### config.mk
export PLATFORM = ihp-sg13g2
export DESIGN_NAME = clk_div_bank_flat
export DESIGN_NICKNAME = d
export VERILOG_FILES = /design/src/rtl/clk_div_bank_if.sv /design/src/rtl/clk_div_bank.sv /design/src/flat_wrapper.sv
export SDC_FILE = /design/constraint.sdc
export NUM_CORES = 1
export LEC_CHECK = 0
export BUFFER_PORTS_ARGS = -buffer_cell sg13g2_buf_2
export CAP_MARGIN = 20
export CORE_AREA = 20 20 149 152
export CTS_CLUSTER_DIAMETER = 150
export DETAILED_ROUTE_END_ITERATION = 10
export DIE_AREA = 0 0 169 172
export GPL_TIMING_DRIVEN = 0
export PLACE_DENSITY_LB_ADDON = 0.05
export SETUP_SLACK_MARGIN = 0.05
export SKIP_LAST_GASP = 1
export SLEW_MARGIN = 30
export SYNTH_ARGS = -nofsm -noshare
export SYNTH_HDL_FRONTEND = slang
export SYNTH_SLANG_ARGS = --single-unit
### constraint.sdc
create_clock -name clk_in -period 2.3 [get_ports clk_in]
set_input_delay 0.23 -clock clk_in [delete_from_list [all_inputs] [get_ports clk_in]]
set_output_delay 0.23 -clock clk_in [all_outputs]
set_load 0.005 [all_outputs]
### src/rtl/clk_div_bank_if.sv
// Control/observation bundle for clk_div_bank: config, enable/sync in; divided clocks, ticks, lock out.
interface clk_div_bank_if #(
  parameter int unsigned NUM_OUT = 3,
  parameter int unsigned CNT_W   = 8
);
  logic                     enable;
  logic                     sync;
  logic                     cfg_load;
  logic [NUM_OUT*CNT_W-1:0] cfg_half;
  logic [NUM_OUT-1:0]       clk_out;
  logic [NUM_OUT-1:0]       tick;
  logic                     locked;

  modport master (
    output enable, sync, cfg_load, cfg_half,
    input  clk_out, tick, locked
  );

  modport slave (
    input  enable, sync, cfg_load, cfg_half,
    output clk_out, tick, locked
  );
endinterface

### src/rtl/clk_div_bank.sv
// Bank of NUM_OUT programmable 50%-duty clock dividers sharing clk_in.
// Ratio changes are held in a shadow register and applied only on the
// falling edge of the divided clock (or immediately on sync), so no
// high/low phase is ever truncated.
module clk_div_bank #(
  parameter int unsigned NUM_OUT = 3,
  parameter int unsigned CNT_W   = 8
) (
  input  logic         clk_in,
  input  logic         reset_L,
  clk_div_bank_if.slave bus
);

  logic [CNT_W-1:0]   half_q   [NUM_OUT];
  logic [CNT_W-1:0]   half_d   [NUM_OUT];
  logic [CNT_W-1:0]   shadow_q [NUM_OUT];
  logic [CNT_W-1:0]   shadow_d [NUM_OUT];
  logic [CNT_W-1:0]   cnt_q    [NUM_OUT];
  logic [CNT_W-1:0]   cnt_d    [NUM_OUT];
  logic [CNT_W-1:0]   cfg_ch   [NUM_OUT];
  logic [NUM_OUT-1:0] pending_q, pending_d;
  logic [NUM_OUT-1:0] clk_q, clk_d;
  logic [NUM_OUT-1:0] tick_q, tick_d;

  // Per-channel next state: sync > freeze > off channel > run; config capture last.
  always_comb begin
    for (int i = 0; i < NUM_OUT; i++) begin
      cfg_ch[i]    = bus.cfg_half[i*CNT_W +: CNT_W];
      half_d[i]    = half_q[i];
      shadow_d[i]  = shadow_q[i];
      cnt_d[i]     = cnt_q[i];
      pending_d[i] = pending_q[i];
      clk_d[i]     = clk_q[i];
      tick_d[i]    = 1'b0;

      if (bus.sync) begin
        cnt_d[i] = '0;
        clk_d[i] = 1'b0;
        if (pending_q[i]) begin
          half_d[i]    = shadow_q[i];
          pending_d[i] = 1'b0;
        end
      end else if (bus.enable) begin
        if (half_q[i] == '0) begin
          // Off channel: parked low; a pending ratio starts it from phase 0.
          cnt_d[i] = '0;
          clk_d[i] = 1'b0;
          if (pending_q[i]) begin
            half_d[i]    = shadow_q[i];
            pending_d[i] = 1'b0;
          end
        end else if (cnt_q[i] == half_q[i] - CNT_W'(1)) begin
          cnt_d[i]  = '0;
          clk_d[i]  = ~clk_q[i];
          tick_d[i] = ~clk_q[i];
          // Falling edge is the period boundary: safe point to swap ratios.
          if (clk_q[i] && pending_q[i]) begin
            half_d[i]    = shadow_q[i];
            pending_d[i] = 1'b0;
          end
        end else begin
          cnt_d[i] = cnt_q[i] + CNT_W'(1);
        end
      end

      // Compare against the ratio in force after this edge, so a load that
      // coincides with a boundary stays pending until the following one.
      if (bus.cfg_load) begin
        shadow_d[i]  = cfg_ch[i];
        pending_d[i] = (cfg_ch[i] != half_d[i]);
      end
    end
  end

  // State registers; reset loads default ratios half[i] = 2^i.
  always_ff @(posedge clk_in or negedge reset_L) begin
    if (!reset_L) begin
      for (int i = 0; i < NUM_OUT; i++) begin
        half_q[i]   <= CNT_W'(1) << i;
        shadow_q[i] <= CNT_W'(1) << i;
        cnt_q[i]    <= '0;
      end
      pending_q <= '0;
      clk_q     <= '0;
      tick_q    <= '0;
    end else begin
      for (int i = 0; i < NUM_OUT; i++) begin
        half_q[i]   <= half_d[i];
        shadow_q[i] <= shadow_d[i];
        cnt_q[i]    <= cnt_d[i];
      end
      pending_q <= pending_d;
      clk_q     <= clk_d;
      tick_q    <= tick_d;
    end
  end

  assign bus.clk_out = clk_q;
  assign bus.tick    = tick_q;
  assign bus.locked  = ~|pending_q;

endmodule

### src/flat_wrapper.sv
// flat-port wrapper written by rule: the top's interface ports become plain ports
module clk_div_bank_flat 
#(
  parameter int unsigned NUM_OUT = 3,
  parameter int unsigned CNT_W   = 8
)
  (clk_in, reset_L, bus_enable, bus_sync, bus_cfg_load, bus_cfg_half, bus_clk_out, bus_tick, bus_locked);
  clk_div_bank_if #(.NUM_OUT(NUM_OUT), .CNT_W(CNT_W)) bus_i ();
  input  logic clk_in;
  input  logic reset_L;
  input wire logic [$bits(bus_i.enable)-1:0] bus_enable;
  input wire logic [$bits(bus_i.sync)-1:0] bus_sync;
  input wire logic [$bits(bus_i.cfg_load)-1:0] bus_cfg_load;
  input wire logic [$bits(bus_i.cfg_half)-1:0] bus_cfg_half;
  output wire logic [$bits(bus_i.clk_out)-1:0] bus_clk_out;
  output wire logic [$bits(bus_i.tick)-1:0] bus_tick;
  output wire logic [$bits(bus_i.locked)-1:0] bus_locked;
  assign bus_i.enable = bus_enable;
  assign bus_i.sync = bus_sync;
  assign bus_i.cfg_load = bus_cfg_load;
  assign bus_i.cfg_half = bus_cfg_half;
  assign bus_clk_out = bus_i.clk_out;
  assign bus_tick = bus_i.tick;
  assign bus_locked = bus_i.locked;
  clk_div_bank #(.NUM_OUT(NUM_OUT), .CNT_W(CNT_W)) u_core (.clk_in(clk_in), .reset_L(reset_L), .bus(bus_i));
endmodule
==> reports/results.md, run 1 <==
| Quantity | Value |
|:---|:---|
| Total power consumption of the routed design | 3930 uW |
| Critical path origin | u_core.half_q[4]$_DFF_PN0_ |
| TAP cells | 0 |
| Global-route Metal4 utilization | 0.274% |
| Htree depth | 4 |
| Crit-path max FO | 8 |
| Number of synthesized register bits | 81 |
| Max Cap Viol | 0 |
| Vias post-DR | 5281 |
| Worst Path Arrival | 2.19 ns |
| Largest voltage drop on the vdd net | 5.88 mV |
| Delay of the slowest critical-path stage | 0.22 ns |
| Average detailed-routed wire length per instance | 27.2 um |
| Net Count, Synth | 717 |
| Root buffer cell | sg13g2_buf_4 |
| Achievable clock frequency | 503 MHz |
| GRT Overall Usage | 10.3% |
| Crit path cell chain | buf_2 > or3_1 > nor4_2 > buf_2 > buf_1 > nand3_1 > o21ai_1 > a21o_1 > nor3_1 > nor4_1 > a22oi_1 |
| Post-Synthesis Mean Instance Area | 14.6 um^2 |
| RSZ-0062 raised after global routing | no |
| Clock transition at the register clock pins on the worst setup and hold paths after CTS | 0.04 ns |
| Metal2 layer usage reported by global route | 26.3% |
| Leakage power summed over all cells | 0.401 uW |
| Via count of the first global-routing pass | 5196 |
| Worst-case clock skew | 0.00393 ns |
| Number of sinks on the clock net | 81 |
| CTS tree | done |
| Fraction of the yosys area taken by sequential cells | 39.6% |
| Syn-to-layout area delta | 9.80% |
| Number of antenna violations at the first check in global routing | 0 |
| Hold Crit Start | bus_cfg_half[9] |
| Worst-case setup margin in the final layout | 0.310 ns |
| Routed wire length | 21.3 mm |
| Cell variety after synth | 35 |
| Top Family by Delay on Critical Path | simple AND/OR/NAND/NOR gates |
| Total grt overflow | 0 |
| Minimum period implied by the final worst setup slack | 1.99 ns |
| Worst path most repeated cell | sg13g2_buf_2 |
| Largest net degree at the start of global routing | 17 |
| Violations in the final reports | max-fanout violations |
| First-pass GRT wire length | 34.0 mm |
| Detailed router's first-iteration violation count | 381 |
| PwrDens | 357 nW/um^2 |
| Outcome | complete, but fails checks |
| Die Span Y | 172 um |
| Share of layout cells above drive strength 1 | 9.85% |
| Top-Level Pins | 36 |
| Kind of start point of the critical path | register |
| Kind of path behind the tightest hold check | in2reg |
| Yosys warning total | 1 |
| Setup tns final | 0 ns |
| Avg Vias per Cell | 6.75 |
| X dimension of the die | 169 um |
| Final Hold Vio Count | 0 |
| Worst slew pin tran | 0.378 ns |
| Starting utilization of the core area | 60.6% |
| Total iterations of the first detailed-routing run | 5 |
| Busiest metal layer after global routing | Metal2 |
| RR Startpoint | u_core.half_q[4]$_DFF_PN0_ |
| Setup fix buffers added after clock tree synthesis | 0 |
| Clock latency of the later-clocked register in the worst-skew pair | 0.34 ns |
| Cell Rows | 34 |
| Worst-case setup slack after placement | 0.0618 ns |
| Buffers plus inverters on the worst setup path | 3 |
| ANT nets after route | 0 |
| Hpwl dp | 16.4 mm |
| Global Route Metal3 Usage | 15.8% |
| Number of hold-repair buffers added at the cts stage | 0 |
| Clock buffer depth | 2 |
| Kind of critical path | reg2reg |
| Required time reported for the critical path endpoint | 2.50 ns |
| Worst setup EP type | register |
| Routability Congestion | 0.482 |
| Number of buffers created by CTS | 17 |
| Placeable Area | 16500 um^2 |
| Max-fanout violation count | 1 |
| Number of input and output port buffers inserted | 32 |
| Number of pins with negative max-slew slack in the final report | 0 |
| Final critical-path share of the clock period | 86.5% |
| Max transition margin | 84.9% |
| Final #Nets | 798 |
| Diode insertion count for antenna repair | 0 |
| Cell with the biggest individual delay on the critical path | sg13g2_o21ai_1 |
| Total die area | 29100 um^2 |
| Cell area after synthesis | 10000 um^2 |
| Post-synthesis instance total | 688 |
| Number of gates given a new drive strength after cts | 0 |
| DR DRC count | 0 |
| Count of endpoints failing setup in the final report | 0 |
## metrics by stage
step                      utilization (%)  cell area (um^2)  instances  hold slack [ns]
final                                66.5             11000        782           0.0371
after global routing                 66.5             11000        782           0.0172
after CTS                            66.5             11000        782           0.0243
after detailed placement             63.7             10500        750            0.296
after global placement               62.3             10300        720            0.291
after floorplan                         -             10000        688            0.277
## cells in the final DEF, fill, tap and decap left out, types with 18 or more instances in the layout
| cell | n |
|---|---|
| sg13g2_buf_2 | 45 |
| sg13g2_xnor2_1 | 34 |
| sg13g2_nand4_1 | 22 |
| sg13g2_nor2_1 | 55 |
| sg13g2_xor2_1 | 18 |
| sg13g2_mux2_1 | 30 |
| sg13g2_nand3_1 | 26 |
| sg13g2_nand2_1 | 57 |
| sg13g2_nor2b_1 | 18 |
| sg13g2_buf_1 | 60 |
| sg13g2_nand2b_1 | 18 |
| sg13g2_a22oi_1 | 24 |
| sg13g2_buf_8 | 18 |
| sg13g2_dfrbpq_1 | 81 |
| sg13g2_nor3_1 | 26 |
| sg13g2_o21ai_1 | 46 |
| sg13g2_inv_1 | 66 |
| sg13g2_a21oi_1 | 34 |
## Yosys cell counts
library cell	n	area, um^2
sg13g2_a21o_1	12	152
sg13g2_a21oi_1	34	308
sg13g2_a21oi_2	1	14.5
sg13g2_a221oi_1	7	102
sg13g2_a22oi_1	24	260
sg13g2_and2_1	17	154
sg13g2_and3_1	1	12.7
sg13g2_and4_1	9	131
sg13g2_buf_1	30	218
sg13g2_buf_2	13	118
sg13g2_buf_4	4	58.1
sg13g2_buf_8	2	47.2
sg13g2_dfrbpq_1	81	3970
sg13g2_inv_1	51	278
sg13g2_mux2_1	30	544
sg13g2_nand2_1	57	414
sg13g2_nand2_2	1	10.9
sg13g2_nand2b_1	18	163
sg13g2_nand2b_2	2	29.0
sg13g2_nand3_1	26	236
sg13g2_nand3b_1	4	50.8
sg13g2_nand4_1	22	240
sg13g2_nor2_1	55	399
sg13g2_nor2_2	1	10.9
sg13g2_nor2b_1	18	163
sg13g2_nor3_1	26	236
sg13g2_nor3_2	1	16.3
sg13g2_nor4_1	14	152
sg13g2_nor4_2	3	65.3
sg13g2_o21ai_1	46	417
sg13g2_or2_1	14	127
sg13g2_or3_1	6	76.2
sg13g2_or4_1	6	87.1
sg13g2_xnor2_1	34	494
sg13g2_xor2_1	18	261
## layer usage
| layer | vias up | routed length, um |
|---|---|---|
| Metal1 | 2607 | - |
| Metal2 | 2462 | 10800 |
| Metal3 | 207 | 9290 |
| Metal5 | - | 33 |
| Metal4 | 5 | 1120 |
## path summary, 6_finish.rpt
kind | end | slack (ns) | depth (start not counted)
max reg2reg | u_core.pending_q[2]$_DFFE_PN0P_ | 0.31 | 11
min in group asynchronous | u_core.shadow_q[9]$_DFFE_PN1P_ | 0.31 | 2
min reg2reg | u_core.shadow_q[20]$_DFFE_PN0P_ | 0.31 | 2
max | u_core.pending_q[2]$_DFFE_PN0P_ | 0.31 | 11
min | u_core.shadow_q[9]$_DFFE_PN1P_ | 0.04 | 2
max in group asynchronous | u_core.cnt_q[7]$_DFFE_PN0P_ | 1.37 | 4
## where the power goes
group	switching [uW]	internal, uW	total, uW
clock	414	544	959
combinational	462	350	812
sequential	90.8	2060	2160
total	967	2960	3930
## state kept, by name, indices dropped and copies added (netlist names)
register / flops
u_core.cnt_q: 24
u_core.half_q: 24
u_core.shadow_q: 24
u_core.bus.clk_out: 3
u_core.bus.tick: 3
u_core.pending_q: 3
## area by class of cell
class                      count  area, um^2
clock buffer                  17         392
timing repair buffer          62         508
multi-input combinational    507        5330
clock inverter                15        81.6
buffer                        49         441
sequential                    81        3970
inverter                      51         278
fill                         851        5540
## logic make-up (layout without fill, tap and decap cells)
family,Yosys count,count (layout),synth area share [%]
AO/OA/AOI/OAI,124,124,12.5
XOR/XNOR,52,52,7.54
AND/OR/NAND/NOR,301,301,27.7
flip-flops,81,81,39.6
buffers and inverters,100,194,7.17
multiplexers,30,30,5.44
Note: power is estimated with default switching activity, not from simulation.
==> inputs of run 2 (changes only) <==
CORE_AREA = 20 20 164 167   (was 20 20 149 152)
DIE_AREA = 0 0 184 187   (was 0 0 169 172)
==> run 2 against run 1 <==
Compared with the run above: the flow still finishes with violations (max-fanout violations); clock power increased by 62%; sequential power hardly changed; largest cell class unchanged; maximum frequency fell by 4.7%; final cell count up 0.13%; critical path type unchanged; register-to-register slack lost 0.098 ns; sequential share of layout area fell by 1.2 points.
==> reports/results.md, run 2 (synthesized netlist as in run 1, its figures left out) <==
| Quantity | Value | Change |
|:---|:---|:---|
| Capture endpoint of the worst hold path | u_core.shadow_q[9]$_DFFE_PN1P_ |  |
| Reg2Reg Depth | 11 | unchanged |
| Worst slew pin tran | 0.406 ns | +0.0281 ns |
| Kind of critical path | reg2reg |  |
| Required time reported for the critical path endpoint | 2.46 ns | -0.04 ns |
| Worst path most repeated cell | sg13g2_buf_2 |  |
| Die Span Y | 187 um | +8.7% |
| Utilization of the core after routing | 55.1% | -11 points |
| Syn-to-layout area delta | 13.4% |  |
| Hold Crit Start | bus_cfg_half[9] |  |
| Placeable Area | 20600 um^2 | +25% |
| Avg Vias per Cell | 6.56 | -2.9% |
| Leading cell types in the layout, fill and taps excluded | 81 x sg13g2_dfrbpq_1, 66 x sg13g2_inv_1, 61 x sg13g2_buf_1 |  |
| Routability Congestion | 0.495 | +2.6% |
| X dimension of the die | 184 um | +8.9% |
| Total iterations of the first detailed-routing run | 5 | unchanged |
| TAP cells | 0 | unchanged |
| Total grt overflow | 0 | unchanged |
| Top-Level Pins | 36 | unchanged |
| Leakage power summed over all cells | 0.641 uW | +60% |
| Max Cap Viol | 0 | unchanged |
| Delay of the slowest critical-path stage | 0.22 ns | about the same |
| Top Family by Delay on Critical Path | simple AND/OR/NAND/NOR gates |  |
| Vias post-DR | 5134 | -2.8% |
| Detailed router's first-iteration violation count | 337 | -12% |
| Average detailed-routed wire length per instance | 28.4 um | +4.3% |
| Largest net degree at the start of global routing | 17 | unchanged |
| Reg2reg end | u_core.pending_q[2]$_DFFE_PN0P_ |  |
| Filler Cell Count | 1167 | +37% |
| Routed wire length | 22.2 mm | +4.4% |
| Outcome | complete, but fails checks |  |
| Number of input and output port buffers inserted | 32 | unchanged |
| Cell with the biggest individual delay on the critical path | sg13g2_o21ai_1 |  |
| Crit-path max FO | 8 | unchanged |
| Achievable clock frequency | 479 MHz | -4.7% |
| Buffers plus inverters on the worst setup path | 3 | unchanged |
| Worst Path Arrival | 2.25 ns | +0.06 ns |
| Htree depth | 4 | unchanged |
| Share of layout cells above drive strength 1 | 9.83% | -0.013 points |
| Final critical-path share of the clock period | 90.8% | +4.3 points |
| Worst-case setup slack after placement | 0.0103 ns | -0.0515 ns |
| Clock transition at the register clock pins on the worst setup and hold paths after CTS | 0.03 ns | about the same |
| Total power consumption of the routed design | 4520 uW | +15% |
| Count of endpoints failing setup in the final report | 0 | unchanged |
| Hpwl dp | 17.2 mm | +4.8% |
| Post-layout instance count excluding filler cells | 783 | +0.13% |
| Root buffer cell | sg13g2_buf_8 |  |
| Number of gates given a new drive strength after cts | 0 | unchanged |
| CTS tree | done |  |
| RSZ-0062 raised after global routing | no |  |
| Crit path cell chain | buf_2 > or3_1 > nor4_2 > buf_2 > buf_1 > nand3_1 > o21ai_1 > a21o_1 > nor3_1 > nor4_1 > a22oi_1 |  |
| Number of antenna violations at the first check in global routing | 0 | unchanged |
| Most frequent standard cell in the layout excluding fill and tap cells | sg13g2_dfrbpq_1 |  |
| DR DRC count | 0 | unchanged |
| Starting utilization of the core area | 48.6% | -12 points |
| Largest registers ranked by flip-flop count | u_core.cnt_q: 24 flops, u_core.half_q: 24 flops, u_core.shadow_q: 24 flops |  |
| Number of buffers created by CTS | 17 | unchanged |
| Violations in the final reports | max-fanout violations |  |
| Largest voltage drop on the vdd net | 6.87 mV | +17% |
| Worst-case setup margin in the final layout | 0.212 ns | -0.0983 ns |
| GRT Overall Usage | 9.07% | -1.2 points |
| Post-placement cell count | 751 | +0.13% |
| Number of hold-repair buffers added at the cts stage | 0 | unchanged |
| PwrDens | 398 nW/um^2 | +11% |
| Cell Rows | 38 | +12% |
| Via count of the first global-routing pass | 5191 | -0.096% |
| Clock latency of the later-clocked register in the worst-skew pair | 0.30 ns | -0.04 ns |
| Min-Delay Path Depth | 2 | unchanged |
| Max-fanout violation count | 1 | unchanged |
| Worst-case clock skew | 0.00684 ns | +0.00291 ns |
| RR Startpoint | u_core.half_q[4]$_DFF_PN0_ |  |
| ANT nets after route | 0 | unchanged |
| Total die area | 34400 um^2 | +18% |
| Worst setup EP type | register |  |
| Minimum period implied by the final worst setup slack | 2.09 ns | +0.0983 ns |
| Setup fix buffers added after clock tree synthesis | 0 | unchanged |
| Kind of path behind the tightest hold check | in2reg |  |
| Minimum setup slack among reg-to-reg paths | 0.21 ns | -0.10 ns |
| Max transition margin | 83.8% | -1.1 points |
| First-pass GRT wire length | 35.3 mm | +3.8% |
| Clock buffer depth | 2 | unchanged |
| Setup tns final | 0 ns | unchanged |
| Critical path origin | u_core.half_q[4]$_DFF_PN0_ |  |
| Final #Nets | 799 | +0.13% |
| Number of sinks on the clock net | 81 | unchanged |
| Diode insertion count for antenna repair | 0 | unchanged |
| Kind of start point of the critical path | register |  |
| Final Hold Vio Count | 0 | unchanged |
| Number of pins with negative max-slew slack in the final report | 0 | unchanged |
==> run 2: changes by cell type in the layout (fill, tap and decap cells not counted) <==
cell           delta
sg13g2_buf_1      +1
sg13g2_buf_16    +16
sg13g2_buf_4      -1
sg13g2_buf_8     -15
==> run 2: worst max path at each step <==
| stage | to | slack, ns | cells after the start |
|---|---|---|---|
| 6_report | u_core.pending_q[2]$_DFFE_PN0P_ | 0.21 | 11 |
| 5_1_grt | u_core.pending_q[2]$_DFFE_PN0P_ | 0.09 | 11 |
| 4_1_cts | u_core.pending_q[2]$_DFFE_PN0P_ | 0.28 | 11 |
| 3_5_place_dp | u_core.bus.clk_out[0]$_DFFE_PN0P_ | 0.01 | 14 |
| 3_3_place_gp | u_core.pending_q[0]$_DFFE_PN0P_ | 0.27 | 12 |
| 2_1_floorplan | u_core.pending_q[1]$_DFFE_PN0P_ | 0.63 | 12 |
==> run 2: area by class of cell <==
type	count	area, um^2	area share (%)
Sequential cell	81	3970	34.9
Timing Repair Buffer	63	515	4.54
Clock inverter	15	81.6	0.719
Inverter	51	278	2.44
Buffer	49	441	3.88
Clock buffer	17	749	6.60
Multi-Input combinational cell	507	5330	46.9
==> run 2: report_power, final <==
part           switching, uW  total, uW  internal, uW
registers               90.8       2160          2070
clock network            492       1550          1060
logic                    460        810           350
==> run 2: worst register-to-register path: cells and delay by family (launching register included) <==
family          cells  stage delay (ns)
simple gates        5             0.84
compound gates      3             0.48
buf+inv             3             0.46
flops               1             0.16
==> run 2: through the flow <==
| stage | instance area (um^2) | hold slack, ns |
|---|---|---|
| global placement | 10300 | 0.291 |
| CTS | 11400 | 0.0757 |
| floorplan | 10000 | 0.277 |
| finish | 11400 | 0.0830 |
| detailed placement | 10500 | 0.294 |
| global route | 11400 | 0.0649 |
==> run 2: routing by layer <==
metal	GRT usage, %	wire, um
Metal2	23.6	11400
Metal3	13.9	9850
Metal4	0	922
Metal5	0	0
